<file path="src/rtl/uart_pkg.sv">
`default_nettype none
// +--------------------------------------------------------------------+
// | uart_pkg                                                           |
// | Shared state encodings and frame constants for the UART TX/RX.     |
// | Rev 1.0                                                            |
// +--------------------------------------------------------------------+
package uart_pkg;

    localparam int DATA_BITS = 8;

    typedef enum logic [2:0] {
        TX_IDLE    = 3'd0,
        TX_START   = 3'd1,
        TX_DATA    = 3'd2,
        TX_STOP    = 3'd3,
        TX_CLEANUP = 3'd4
    } tx_state_t;

    typedef enum logic [2:0] {
        RX_IDLE    = 3'd0,
        RX_START   = 3'd1,
        RX_DATA    = 3'd2,
        RX_STOP    = 3'd3,
        RX_CLEANUP = 3'd4
    } rx_state_t;

endpackage
`default_nettype wire

</file>
<file path="src/rtl/uart_bit_timer.sv">
`default_nettype none
// +--------------------------------------------------------------------+
// | uart_bit_timer                                                     |
// | Per-bit cycle counter with mid-bit and end-of-bit strobes.         |
// | Rev 1.0                                                            |
// +--------------------------------------------------------------------+
module uart_bit_timer #(
    parameter int CLKS_PER_BIT = 868
) (
    input  logic i_Clock,
    input  logic i_Rst_L,
    input  logic i_clear,
    output logic o_mid,
    output logic o_end
);

    localparam int CNT_W = $clog2(CLKS_PER_BIT);

    logic [CNT_W-1:0] cnt_q;
    logic [CNT_W-1:0] cnt_d;

    assign o_end = (cnt_q == CNT_W'(CLKS_PER_BIT - 1));
    assign o_mid = (cnt_q == CNT_W'((CLKS_PER_BIT - 1) / 2));

    // Counter restarts at each bit boundary so it never runs past CLKS_PER_BIT-1.
    always_comb begin
        cnt_d = cnt_q + CNT_W'(1);
        if (i_clear || o_end) begin
            cnt_d = '0;
        end
    end

    always_ff @(posedge i_Clock or negedge i_Rst_L) begin
        if (!i_Rst_L) begin
            cnt_q <= '0;
        end else begin
            cnt_q <= cnt_d;
        end
    end

endmodule
`default_nettype wire

</file>
<file path="src/rtl/uart_rxtx.sv">
`default_nettype none
// +--------------------------------------------------------------------+
// | uart_rxtx                                                          |
// | 8N1 UART transmitter and receiver; UART_RX_SYNC_EN adds a 2-flop   |
// | input synchronizer on i_RX_Serial.                                 |
// | Rev 1.0                                                            |
// +--------------------------------------------------------------------+
module uart_rxtx
    import uart_pkg::*;
#(
    parameter int CLKS_PER_BIT = 868
) (
    input  logic       i_Clock,
    input  logic       i_Rst_L,
    input  logic       i_TX_DV,
    input  logic [7:0] i_TX_Byte,
    output logic       o_TX_Active,
    output logic       o_TX_Serial,
    output logic       o_TX_Done,
    input  logic       i_RX_Serial,
    output logic       o_RX_DV,
    output logic [7:0] o_RX_Byte
);

    localparam logic [2:0] LAST_IDX = 3'(DATA_BITS - 1);

    // ------------------------------------------------------------ TX
    tx_state_t  tx_state_q,  tx_state_d;
    logic [7:0] tx_byte_q,   tx_byte_d;
    logic [2:0] tx_idx_q,    tx_idx_d;
    logic       tx_serial_q, tx_serial_d;
    logic       tx_active_q, tx_active_d;
    logic       tx_done_q,   tx_done_d;
    logic       tx_clear;
    logic       tx_end;
    logic       tx_mid_unused;

    assign tx_clear = (tx_state_q == TX_IDLE) || (tx_state_q == TX_CLEANUP);

    // The transmitter only needs bit boundaries, not the mid-bit strobe.
    uart_bit_timer #(.CLKS_PER_BIT(CLKS_PER_BIT)) u_tx_timer (
        .i_Clock (i_Clock),
        .i_Rst_L (i_Rst_L),
        .i_clear (tx_clear),
        .o_mid   (tx_mid_unused),
        .o_end   (tx_end)
    );

    always_comb begin
        tx_state_d  = tx_state_q;
        tx_byte_d   = tx_byte_q;
        tx_idx_d    = tx_idx_q;
        tx_serial_d = tx_serial_q;
        tx_active_d = tx_active_q;
        tx_done_d   = tx_done_q;
        case (tx_state_q)
            TX_IDLE: begin
                tx_serial_d = 1'b1;
                tx_active_d = 1'b0;
                tx_done_d   = 1'b0;
                tx_idx_d    = 3'd0;
                if (i_TX_DV) begin
                    tx_byte_d   = i_TX_Byte;
                    tx_serial_d = 1'b0;
                    tx_active_d = 1'b1;
                    tx_state_d  = TX_START;
                end
            end
            TX_START: begin
                if (tx_end) begin
                    tx_serial_d = tx_byte_q[0];
                    tx_state_d  = TX_DATA;
                end
            end
            TX_DATA: begin
                if (tx_end) begin
                    if (tx_idx_q == LAST_IDX) begin
                        tx_idx_d    = 3'd0;
                        tx_serial_d = 1'b1;
                        tx_state_d  = TX_STOP;
                    end else begin
                        tx_idx_d    = tx_idx_q + 3'd1;
                        tx_serial_d = tx_byte_q[tx_idx_q + 3'd1];
                    end
                end
            end
            TX_STOP: begin
                if (tx_end) begin
                    tx_done_d   = 1'b1;
                    tx_active_d = 1'b0;
                    tx_serial_d = 1'b1;
                    tx_state_d  = TX_CLEANUP;
                end
            end
            TX_CLEANUP: begin
                tx_done_d  = 1'b0;
                tx_state_d = TX_IDLE;
            end
            default: begin
                tx_serial_d = 1'b1;
                tx_active_d = 1'b0;
                tx_done_d   = 1'b0;
                tx_state_d  = TX_IDLE;
            end
        endcase
    end

    always_ff @(posedge i_Clock or negedge i_Rst_L) begin
        if (!i_Rst_L) begin
            tx_state_q  <= TX_IDLE;
            tx_byte_q   <= 8'h00;
            tx_idx_q    <= 3'd0;
            tx_serial_q <= 1'b1;
            tx_active_q <= 1'b0;
            tx_done_q   <= 1'b0;
        end else begin
            tx_state_q  <= tx_state_d;
            tx_byte_q   <= tx_byte_d;
            tx_idx_q    <= tx_idx_d;
            tx_serial_q <= tx_serial_d;
            tx_active_q <= tx_active_d;
            tx_done_q   <= tx_done_d;
        end
    end

    assign o_TX_Serial = tx_serial_q;
    assign o_TX_Active = tx_active_q;
    assign o_TX_Done   = tx_done_q;

    // ------------------------------------------------------------ RX input
    logic rx_in;

`ifdef UART_RX_SYNC_EN
    logic [1:0] rx_sync_q;
    logic [1:0] rx_sync_d;

    always_comb begin
        rx_sync_d = {rx_sync_q[0], i_RX_Serial};
    end

    always_ff @(posedge i_Clock or negedge i_Rst_L) begin
        if (!i_Rst_L) begin
            rx_sync_q <= 2'b11;
        end else begin
            rx_sync_q <= rx_sync_d;
        end
    end

    assign rx_in = rx_sync_q[1];
`else
    assign rx_in = i_RX_Serial;
`endif

    // ------------------------------------------------------------ RX
    rx_state_t  rx_state_q, rx_state_d;
    logic [7:0] rx_shift_q, rx_shift_d;
    logic [7:0] rx_byte_q,  rx_byte_d;
    logic [2:0] rx_idx_q,   rx_idx_d;
    logic       rx_dv_q,    rx_dv_d;
    logic       rx_clear;
    logic       rx_mid;
    logic       rx_end;

    // Restarting the timer at the start-bit midpoint makes every later
    // end-of-bit strobe land on a bit centre.
    assign rx_clear = (rx_state_q == RX_IDLE) || (rx_state_q == RX_CLEANUP) ||
                      ((rx_state_q == RX_START) && rx_mid);

    uart_bit_timer #(.CLKS_PER_BIT(CLKS_PER_BIT)) u_rx_timer (
        .i_Clock (i_Clock),
        .i_Rst_L (i_Rst_L),
        .i_clear (rx_clear),
        .o_mid   (rx_mid),
        .o_end   (rx_end)
    );

    always_comb begin
        rx_state_d = rx_state_q;
        rx_shift_d = rx_shift_q;
        rx_byte_d  = rx_byte_q;
        rx_idx_d   = rx_idx_q;
        rx_dv_d    = rx_dv_q;
        case (rx_state_q)
            RX_IDLE: begin
                rx_dv_d  = 1'b0;
                rx_idx_d = 3'd0;
                if (!rx_in) begin
                    rx_state_d = RX_START;
                end
            end
            RX_START: begin
                if (rx_mid) begin
                    rx_state_d = rx_in ? RX_IDLE : RX_DATA;
                end
            end
            RX_DATA: begin
                if (rx_end) begin
                    rx_shift_d[rx_idx_q] = rx_in;
                    if (rx_idx_q == LAST_IDX) begin
                        rx_idx_d   = 3'd0;
                        rx_state_d = RX_STOP;
                    end else begin
                        rx_idx_d = rx_idx_q + 3'd1;
                    end
                end
            end
            RX_STOP: begin
                if (rx_end) begin
                    if (rx_in) begin
                        rx_byte_d = rx_shift_q;
                        rx_dv_d   = 1'b1;
                    end
                    rx_state_d = RX_CLEANUP;
                end
            end
            RX_CLEANUP: begin
                rx_dv_d    = 1'b0;
                rx_state_d = RX_IDLE;
            end
            default: begin
                rx_dv_d    = 1'b0;
                rx_state_d = RX_IDLE;
            end
        endcase
    end

    always_ff @(posedge i_Clock or negedge i_Rst_L) begin
        if (!i_Rst_L) begin
            rx_state_q <= RX_IDLE;
            rx_shift_q <= 8'h00;
            rx_byte_q  <= 8'h00;
            rx_idx_q   <= 3'd0;
            rx_dv_q    <= 1'b0;
        end else begin
            rx_state_q <= rx_state_d;
            rx_shift_q <= rx_shift_d;
            rx_byte_q  <= rx_byte_d;
            rx_idx_q   <= rx_idx_d;
            rx_dv_q    <= rx_dv_d;
        end
    end

    assign o_RX_DV   = rx_dv_q;
    assign o_RX_Byte = rx_byte_q;

endmodule
`default_nettype wire

</file>
<file path="config.mk">
export PLATFORM = asap7
export DESIGN_NAME = uart_rxtx
export DESIGN_NICKNAME = d
export VERILOG_FILES = /design/src/rtl/uart_pkg.sv /design/src/rtl/uart_bit_timer.sv /design/src/rtl/uart_rxtx.sv
export SDC_FILE = /design/constraint.sdc
export NUM_CORES = 1
export LEC_CHECK = 0
export BUFFER_PORTS_ARGS = -buffer_cell BUFx2_ASAP7_75t_R
export CAP_MARGIN = 5
export CORE_ASPECT_RATIO = 0.8
export CORE_MARGIN = 1
export CORE_UTILIZATION = 54
export CORNER = BC
export DETAILED_ROUTE_END_ITERATION = 8
export PLACE_DENSITY = 0.88
export SLEW_MARGIN = 20
export SYNTH_ARGS = -nofsm -noshare
export SYNTH_HDL_FRONTEND = slang
export SYNTH_SLANG_ARGS = --single-unit
</file>
<file path="constraint.sdc">
# times in ps, capacitances in fF
create_clock -name i_Clock -period 210 [get_ports i_Clock]
set_input_delay 21 -clock i_Clock [delete_from_list [all_inputs] [get_ports i_Clock]]
set_output_delay 21 -clock i_Clock [all_outputs]
set_load 10 [all_outputs]
</file>
# After elaboration in Yosys (flattened, before gate mapping)
# Cells that the tools add are included.
# word_totals
ff_bits	60
out_inout_bits	12
word_cells	112
# classes
n_addsub	4
magnitude_cmp	3
n_eq_ne	24
muxes	39
bitwise_logic	4
n_reduce_logical	25
# ops
op	n
$mux 3	14
$pmux 3 s4	2
$add 10x1->10 const B	2
$eq 10x10->1 const B	2
$mux 10	2
$eq 3x2->1 const B	4
$eq 3x3->1 const B	4
$ne 2x2->1 const B	6
$pmux 3 s2	2
$reduce_and 2->1	6
$mux 1	11
$eq 10x9->1 const B	1
$ne 2x1->1 const B	5
$reduce_and 5->1	2
$bwmux 8	1
$lt 3x4->1 const B	2
$add 3x1->3 const B	2
$eq 3x1->1 const B	2
$logic_not 3->1	2
$reduce_and 3->1	2
$logic_or 1x1->1	5
$pmux 1 s5	1
$not 1->1	4
$pmux 1 s2	2
other kinds (10)	13

# Depth between registers and ports, before layout
# Gate-level depths: netlist (run 1).
# logic_depth
ltp_word	6
depth_mapped	8
depth_no_buf	6

# By module
# From an unflattened synthesis (run 1), not the netlist that was laid out.
# unflattened
cells_unflattened	322
area_unflattened_um2	46.496
# modules_own_cells
mod	instances	cells_per_inst	area_per_inst_um2	seq_area_each_um2
uart_rxtx	1	220	31.216	15.163
uart_bit_timer	2	51	7.640	3.791

# Worst setup path before layout (run 1)
# OpenSTA, ideal clock, no wires.
# synth_timing
path_type	register -> register
startpoint	reg u_rx_timer.cnt_q[0]
endpoint	reg rx_shift_q[3]
setup_ps	15.0
t_arrival_ps	214.4
setup_slack_ps	-19.5
stages_incl_launch_ff	8
synth_period_minus_slack_ps	229.5
cell_sequence	DFFASRHQNx1 OR4x1 OR5x1 OR2x2 OR4x1 BUFx6f OA21x2 AOI21x1
# synth_between
elab_chain_cells	2
# synth_rtl
element	line	text
start, declared	uart_bit_timer.sv:19	logic [CNT_W-1:0] cnt_q;
start signal, assigned	uart_bit_timer.sv:37	cnt_q <= cnt_d;
$eq 10x10->1	uart_bit_timer.sv:22	assign o_end = (cnt_q == CNT_W'(CLKS_PER_BIT - 1));
$reduce_and 2->1 (no source line)	--	
end signal, assigned	uart_rxtx.sv:236	rx_shift_q <= rx_shift_d;
end, declared	uart_rxtx.sv:156	logic [7:0] rx_shift_q, rx_shift_d;
# Every way passes these cells.
# A chain may end at the register's enable or synchronous reset.

# Worst setup path in the final report (run 1)
# layout_timing
startpoint	reg u_rx_timer.cnt_q[6]
endpoint	reg rx_shift_q[3]
# The elaborated chain is that of the path after synthesis.

==> results.json, run 1 <==
{
  "run_status": "complete, but fails checks",
  "violated_checks": "setup timing",
  "finish.instance_area_sq_um": 57.3,
  "critical_path.startpoint_type": "flip-flop",
  "total_grt_usage_pct": 8.07,
  "report.final.setup_viol": 7,
  "path_common_cell": "OR4x1_ASAP7_75t_R",
  "routed-via-count": 3246,
  "number_of_i_o_port_buffers": 23,
  "antenna_cells": 0,
  "inserted_clock_buffers": 9,
  "fraction_of_final_layout_cells_sized_beyond_drive_strength_1_pct": 35.5,
  "starting_density_of_the_core_pct": 55.2,
  "most_area_consuming_cells_after_synthesis": "DFFASRHQNx1_ASAP7_75t_R 50%, NAND2x1_ASAP7_75t_R 5.2%, AND2x2_ASAP7_75t_R 4.0%, AND3x1_ASAP7_75t_R 4.0%, OA21x2_ASAP7_75t_R 4.0%",
  "maxUsedRoutingLayer": "M5",
  "cts_tree": "done",
  "final.setup_skew_ps": 3.65,
  "postSynthAreaPerCell_sq_um": 0.146,
  "wl_m3_um": 401,
  "wl_m2_um": 281,
  "deepest_clock_path_buffer_count": 2,
  "clk-insertion-delay-late_ps": 45,
  "detail_route.drc_violations": 0,
  "pin_count": 24,
  "wire_per_inst_um": 1.50,
  "timing.hold.worst_endpoint": "tx_byte_q[7]",
  "vias_per_cell": 6.29,
  "clock_tree.htree_level_count": 3,
  "layout.core_utilization_pct": 69.3,
  "synth_warnings": 1,
  "cp.buffers_inverters": 1,
  "timing.final.crit_share_pct": 105,
  "worst_r2r_endpoint": "rx_shift_q[3]",
  "cpPeakStageDelay_ps": 45,
  "timing_worst_slew_pin_value_ps": 101,
  "yosysTopAreaCell": "DFFASRHQNx1_ASAP7_75t_R",
  "total_leakage_power_uw": 0.0315,
  "cts.sinks": 60,
  "postSynthCellCount": 313,
  "wirelength_um": 772,
  "wl_m4_um": 63,
  "rows": 30,
  "synth_top_cell_area_share_pct": 49.9,
  "finalCriticalPeriod_ps": 221,
  "gr-total-overflow": 0,
  "timing_hold_violations_final": 0,
  "timing.hold.worst.class": "input port to flip-flop",
  "seq_area_frac_synth_pct": 49.9,
  "worst-path-max-fanout": 9,
  "detailedRoute.firstIterationViolations": 98,
  "synthFlopType": "DFFASRHQNx1_ASAP7_75t_R",
  "dp_hpwl_um": 553,
  "final_nets": 465,
  "first_global_vias": 3049,
  "place.gp.congestion": 0.519,
  "timing_worst_setup_path_type": "flip-flop to flip-flop",
  "grt_max_degree": 33,
  "synth_cell_type_count": 31,
  "synth.top_cells.by_count": "60 x DFFASRHQNx1_ASAP7_75t_R, 35 x INVx1_ASAP7_75t_R, 27 x NAND2x1_ASAP7_75t_R, 21 x AND2x2_ASAP7_75t_R, 21 x AND3x1_ASAP7_75t_R",
  "ant_nets": 0,
  "core_area_sq_um": 82.7,
  "chipWidth_um": 12.3,
  "mappedNetlistArea_sq_um": 45.6,
  "grt_pass1_wl_um": 1320,
  "hold_path_startpoint": "i_TX_Byte[7]",
  "floorplan.die_area_sq_um": 125,
  "ordered_cell_list_for_the_critical_path": "OR4x1 > OR5x1 > OR2x2 > OR4x1 > BUFx6f > OA21x2 > AOI21x1",
  "cts.root.buffer_cell": "BUFx2_ASAP7_75t_R",
  "ys_seq_elements": 60,
  "r2r-start": "u_rx_timer.cnt_q[6]",
  "worst_hold_path.num_cells": 5,
  "yosysMostFrequentCell": "DFFASRHQNx1_ASAP7_75t_R",
  "async_flop_share_pct": 100,
  "post_dp_cell_area_sq_um": 53.7,
  "max-cap-violations": 0,
  "rrSetupSlack_ps": -11,
  "power_density_mw_per_mm2": 19900,
  "peak_supply_drop_v": 0.00775,
  "max_slew_violation_count": 0,
  "cpLargestDelayFamily": "simple AND/OR/NAND/NOR gates",
  "r2r.worst_path.cells": 7,
  "max_slew_margin_pct": 68.3,
  "rsz0062_at_grt": "true",
  "worstSetupEndpointType": "flip-flop",
  "postLayoutSetupSlackWorst_ps": -10.9,
  "overall_die_height_um": 10.2,
  "syn_to_final_growth_pct": 25.5,
  "worstPathRequired_ps": 240,
  "hold-worst-slack_ps": 6.78,
  "drt-pass1-iter-count": 3,
  "critical_path.slowest_cell": "DFFASRHQNx1_ASAP7_75t_R",
  "path_clk_slew_ps": 22,
  "critPathArrivalTime_ps": 251,
  "clock.fmax_mhz": 4530
}
## worst max path at each step
stage	slack, ps	startpoint	depth (start not counted)	to
after floorplan	-17	u_rx_timer.cnt_q[0]	7	rx_shift_q[3]
after global placement	-2	u_rx_timer.cnt_q[5]	7	rx_shift_q[3]
after detailed placement	-6	u_rx_timer.cnt_q[1]	7	rx_shift_q[3]
after CTS	-10	u_rx_timer.cnt_q[6]	7	rx_shift_q[3]
after global routing	-14	u_rx_timer.cnt_q[1]	7	rx_shift_q[3]
final	-11	u_rx_timer.cnt_q[6]	7	rx_shift_q[3]
## flip-flops by register name, summed over array words and instances (netlist names), 3 cells and up
register          count
u_rx_timer.cnt_q     10
u_tx_timer.cnt_q     10
o_RX_Byte             8
rx_shift_q            8
tx_byte_q             8
rx_idx_q              3
rx_state_q            3
tx_idx_q              3
tx_state_q            3
## power by group
part	internal [uW]	switching [uW]
registers	378	49.1
logic	224	198
clock network	140	149
total	742	396
## what timing repair did
action / 4_1_cts / 5_1_grt
hold buffers: 16 / 1
setup buffers: 3 / 6
hold endpoints to repair: 35 / 2
resized for setup: 2 / 3
endpoints found under the setup margin: 17 / 20
pin swaps: 6 / 12
cloned: 1 / 0
## per-layer routing
metal	GRT usage, %	vias up
M1	-	1263
M2	17.5	1793
M3	16.8	166
M4	3.10	24
M5	2.06	0
M6	0	0
M7	0	-
## layout by cell type (no fill, tap or decap), types with 19 or more instances in the layout
cell type	Yosys	routed
DFFASRHQNx1_ASAP7_75t_R	60	60
TIEHIx1_ASAP7_75t_R	1	60
BUFx2_ASAP7_75t_R	9	50
BUFx3_ASAP7_75t_R	4	39
INVx1_ASAP7_75t_R	35	35
NAND2x1_ASAP7_75t_R	27	27
AND2x2_ASAP7_75t_R	21	21
AND3x1_ASAP7_75t_R	21	20
OR3x1_ASAP7_75t_R	20	19
AO21x1_ASAP7_75t_R	19	19
## logic make-up after synthesis
kind of cell	synth area share, %
compound gates	15.4
xor+xnor	2.84
buf+inv	5.88
flops	49.9
other cells	0.0959
simple gates	26.0
## metrics by stage
step | power (uW) | worst slack [ps] | std cells | TNS (ps)
global route | 1170 | -13.8 | 516 | -91.8
floorplan | 732 | -17.2 | 372 | -176
finish | 1140 | -10.9 | 516 | -56.7
CTS | 1120 | -9.57 | 509 | -56.4
detailed placement | 831 | -5.58 | 475 | -38.1
global placement | 823 | -1.88 | 475 | -8.73
## cell type report
class                           count  area, sq um
Inverter                           35         1.53
Multi-Input combinational cell    203         20.2
Sequential cell                    60         22.7
Clock inverter                      1       0.0729
Timing Repair Buffer               84         7.03
Tie cell                           60         2.62
Clock buffer                       13         1.31
Fill cell                         400         25.4
Tap cell                           60         1.75
## worst min-delay path: cells and delay by family
| family | cells | cell delay [ps] |
|---|---|---|
| and+or+nand+nor | 1 | 6 |
| buffers and inverters | 3 | 28 |
| AOI/OAI and AO/OA | 1 | 11 |
(Power assumes the default switching activity.)
==> inputs of run 2 (changes only) <==
==> constraint.sdc (replaced) <==
# times in ps, capacitances in fF
create_clock -name i_Clock -period 210 [get_ports i_Clock]
set_input_delay 10.5 -clock i_Clock [delete_from_list [all_inputs] [get_ports i_Clock]]
set_output_delay 10.5 -clock i_Clock [all_outputs]
set_load 10 [all_outputs]
==> run 2 against run 1 <==
The run still ends with setup timing unresolved. Utilization increased by 1.1 points. Combinational power is 2% higher. Clock skew up 0.10 ps. Flip-flop and latch count unchanged. Worst hold slack worse by 4.9 ps. Routed wire length increased by 1.7%. Register-to-register slack about the same. Clock power barely moved. Non-clock buffer count up 13. Sequential share of layout area is 0.65 points lower. Die area stayed put. Global-route usage grew 0.14 points. Critical path type unchanged.
==> results.json, run 2 (same netlist as run 1, synthesis figures left out) <==
{
  "routed-via-count": 3273,
  "layout.cells.non_filler": 529,
  "final_nets": 478,
  "clock_tree.htree_level_count": 3,
  "final.setup_skew_ps": 3.75,
  "antenna_cells": 0,
  "wl_m4_um": 68,
  "syn_to_final_growth_pct": 27.6,
  "sw_frac_of_total_pct": 34.7,
  "share_clk_of_total_power_pct": 25.1,
  "wl_m2_um": 279,
  "cts.root.buffer_cell": "BUFx2_ASAP7_75t_R",
  "fraction_of_final_layout_cells_sized_beyond_drive_strength_1_pct": 37.3,
  "first_global_vias": 3093,
  "critical_path.startpoint_type": "flip-flop",
  "peak_supply_drop_v": 0.00776,
  "postLayoutSetupSlackWorst_ps": -11.8,
  "timing_hold_violations_final": 0,
  "path_clk_slew_ps": 21,
  "clk-insertion-delay-late_ps": 45,
  "maxUsedRoutingLayer": "M5",
  "finalSetupTns_ps": -62.0,
  "final_cell_mix": "63 x BUFx2_ASAP7_75t_R, 60 x DFFASRHQNx1_ASAP7_75t_R, 60 x TIEHIx1_ASAP7_75t_R, 39 x BUFx3_ASAP7_75t_R, 35 x INVx1_ASAP7_75t_R",
  "max_slew_margin_pct": 73.1,
  "layout.core_utilization_pct": 70.4,
  "drt-pass1-iter-count": 4,
  "cts_tree": "done",
  "cts.sinks": 60,
  "dp_slack_ps": -5.58,
  "pin_count": 24,
  "most_frequent_standard_cell_in_the_layout_excluding_fill_and_tap_cells": "BUFx2_ASAP7_75t_R",
  "detailedRoute.firstIterationViolations": 94,
  "total_leakage_power_uw": 0.0321,
  "max-cap-violations": 0,
  "grt_pass1_wl_um": 1340,
  "starting_density_of_the_core_pct": 55.2,
  "power.switching_uw": 397,
  "number_of_i_o_port_buffers": 23,
  "clock.fmax_mhz": 4510,
  "vias_per_cell": 6.19,
  "timing_worst_setup_path_type": "flip-flop to flip-flop",
  "detail_route.drc_violations": 0,
  "report.power.total_uw": 1150,
  "rsz0062_at_grt": "true",
  "place.detailed.instances": 475,
  "core_area_sq_um": 82.7,
  "timing_worst_slew_pin_value_ps": 86.0,
  "wl_m3_um": 414,
  "ant_nets": 0,
  "rows": 30,
  "combinationalPowerShare_pct": 37.7,
  "total_grt_usage_pct": 8.22,
  "run_status": "complete, but fails checks",
  "worst-path-max-fanout": 9,
  "cell_internal_power_uw": 749,
  "chipWidth_um": 12.3,
  "gr-total-overflow": 0,
  "overall_die_height_um": 10.2,
  "violated_checks": "setup timing",
  "grt_max_degree": 33,
  "worstSetupEndpointType": "flip-flop",
  "dp_hpwl_um": 553,
  "power.share.sequential_pct": 37.2,
  "floorplan.die_area_sq_um": 125,
  "timing.hold.worst.class": "input port to asynchronous set/reset pin",
  "deepest_clock_path_buffer_count": 2,
  "wirelength_um": 785,
  "max_slew_violation_count": 0,
  "inserted_clock_buffers": 9,
  "worstPathRequired_ps": 240,
  "wire_per_inst_um": 1.48,
  "finalCriticalPeriod_ps": 222,
  "place.gp.congestion": 0.519,
  "power_density_mw_per_mm2": 19700,
  "critPathArrivalTime_ps": 252,
  "timing.final.crit_share_pct": 106,
  "report.final.setup_viol": 8,
  "reg_top3": "u_rx_timer.cnt_q: 10 flops, u_tx_timer.cnt_q: 10 flops"
}
-- run 2: changes by cell type in the layout (fill, tap and decap cells not counted), sizes merged --
cell | before | now
BUF | 97 | 110
-- run 2: area by class of cell --
type,instances,area (sq um)
Clock buffer,13,1.31
Clock inverter,1,0.0729
Fill cell,391,24.5
Inverter,35,1.53
Multi-Input combinational cell,203,20.2
Sequential cell,60,22.7
Tap cell,60,1.75
Tie cell,60,2.62
Timing Repair Buffer,97,7.98
-- run 2: metrics by stage --
stage / cell area [sq um] / hold WS (ps)
after floorplan: 48.5 / -15.3
after global placement: 53.7 / 25.2
after detailed placement: 53.7 / 25.4
after CTS: 57.6 / 1.88
after global routing: 58.2 / 0.925
final: 58.2 / 1.90
-- run 2: worst max-delay path: stages (launching register included) --
cell	delay, ps
DFFASRHQNx1_ASAP7_75t_R	45
OR4x1_ASAP7_75t_R	30
OR5x1_ASAP7_75t_R	36
OR2x2_ASAP7_75t_R	21
OR4x1_ASAP7_75t_R	29
BUFx6f_ASAP7_75t_R	18
OA21x2_ASAP7_75t_R	19
AOI21x1_ASAP7_75t_R	8
-- run 2: path summary, 6_finish.rpt --
check                      cells after the start                 from  slack [ps]             to
max                                            7  u_rx_timer.cnt_q[6]         -12  rx_shift_q[3]
min                                            5              i_Rst_L           2    o_TX_Serial
max reg2reg                                    7  u_rx_timer.cnt_q[6]         -12  rx_shift_q[3]
min reg2reg                                    1          tx_idx_q[2]          41    tx_idx_q[2]
max in group asynchronous                      5              i_Rst_L         162  rx_shift_q[4]
min in group i_Clock                           3          i_RX_Serial           4  rx_shift_q[6]
-- run 2: layer usage --
layer	vias up	global-route usage [%]
M7	-	0
M2	1782	17.8
M3	178	17.1
M5	0	2.13
M6	0	0
M4	24	3.10
M1	1289	-
-- run 2: power by group through the flow --
stage | combinational [uW] | sequential [uW] | clock, uW
after floorplan | 281 | 451 | 0
after global placement | 387 | 435 | 0
after detailed placement | 394 | 436 | 0
after CTS | 417 | 427 | 290
after global routing | 448 | 430 | 304
final | 432 | 427 | 288
-- run 2: repair_timing --
action / CTS / global route
gates cloned: 1 / 0
setup buffers: 3 / 6
resized for setup: 2 / 3
hold endpoints to repair: 38 / 0
endpoints found under the setup margin: 17 / 20
hold buffers: 30 / 0
pin swaps: 6 / 12
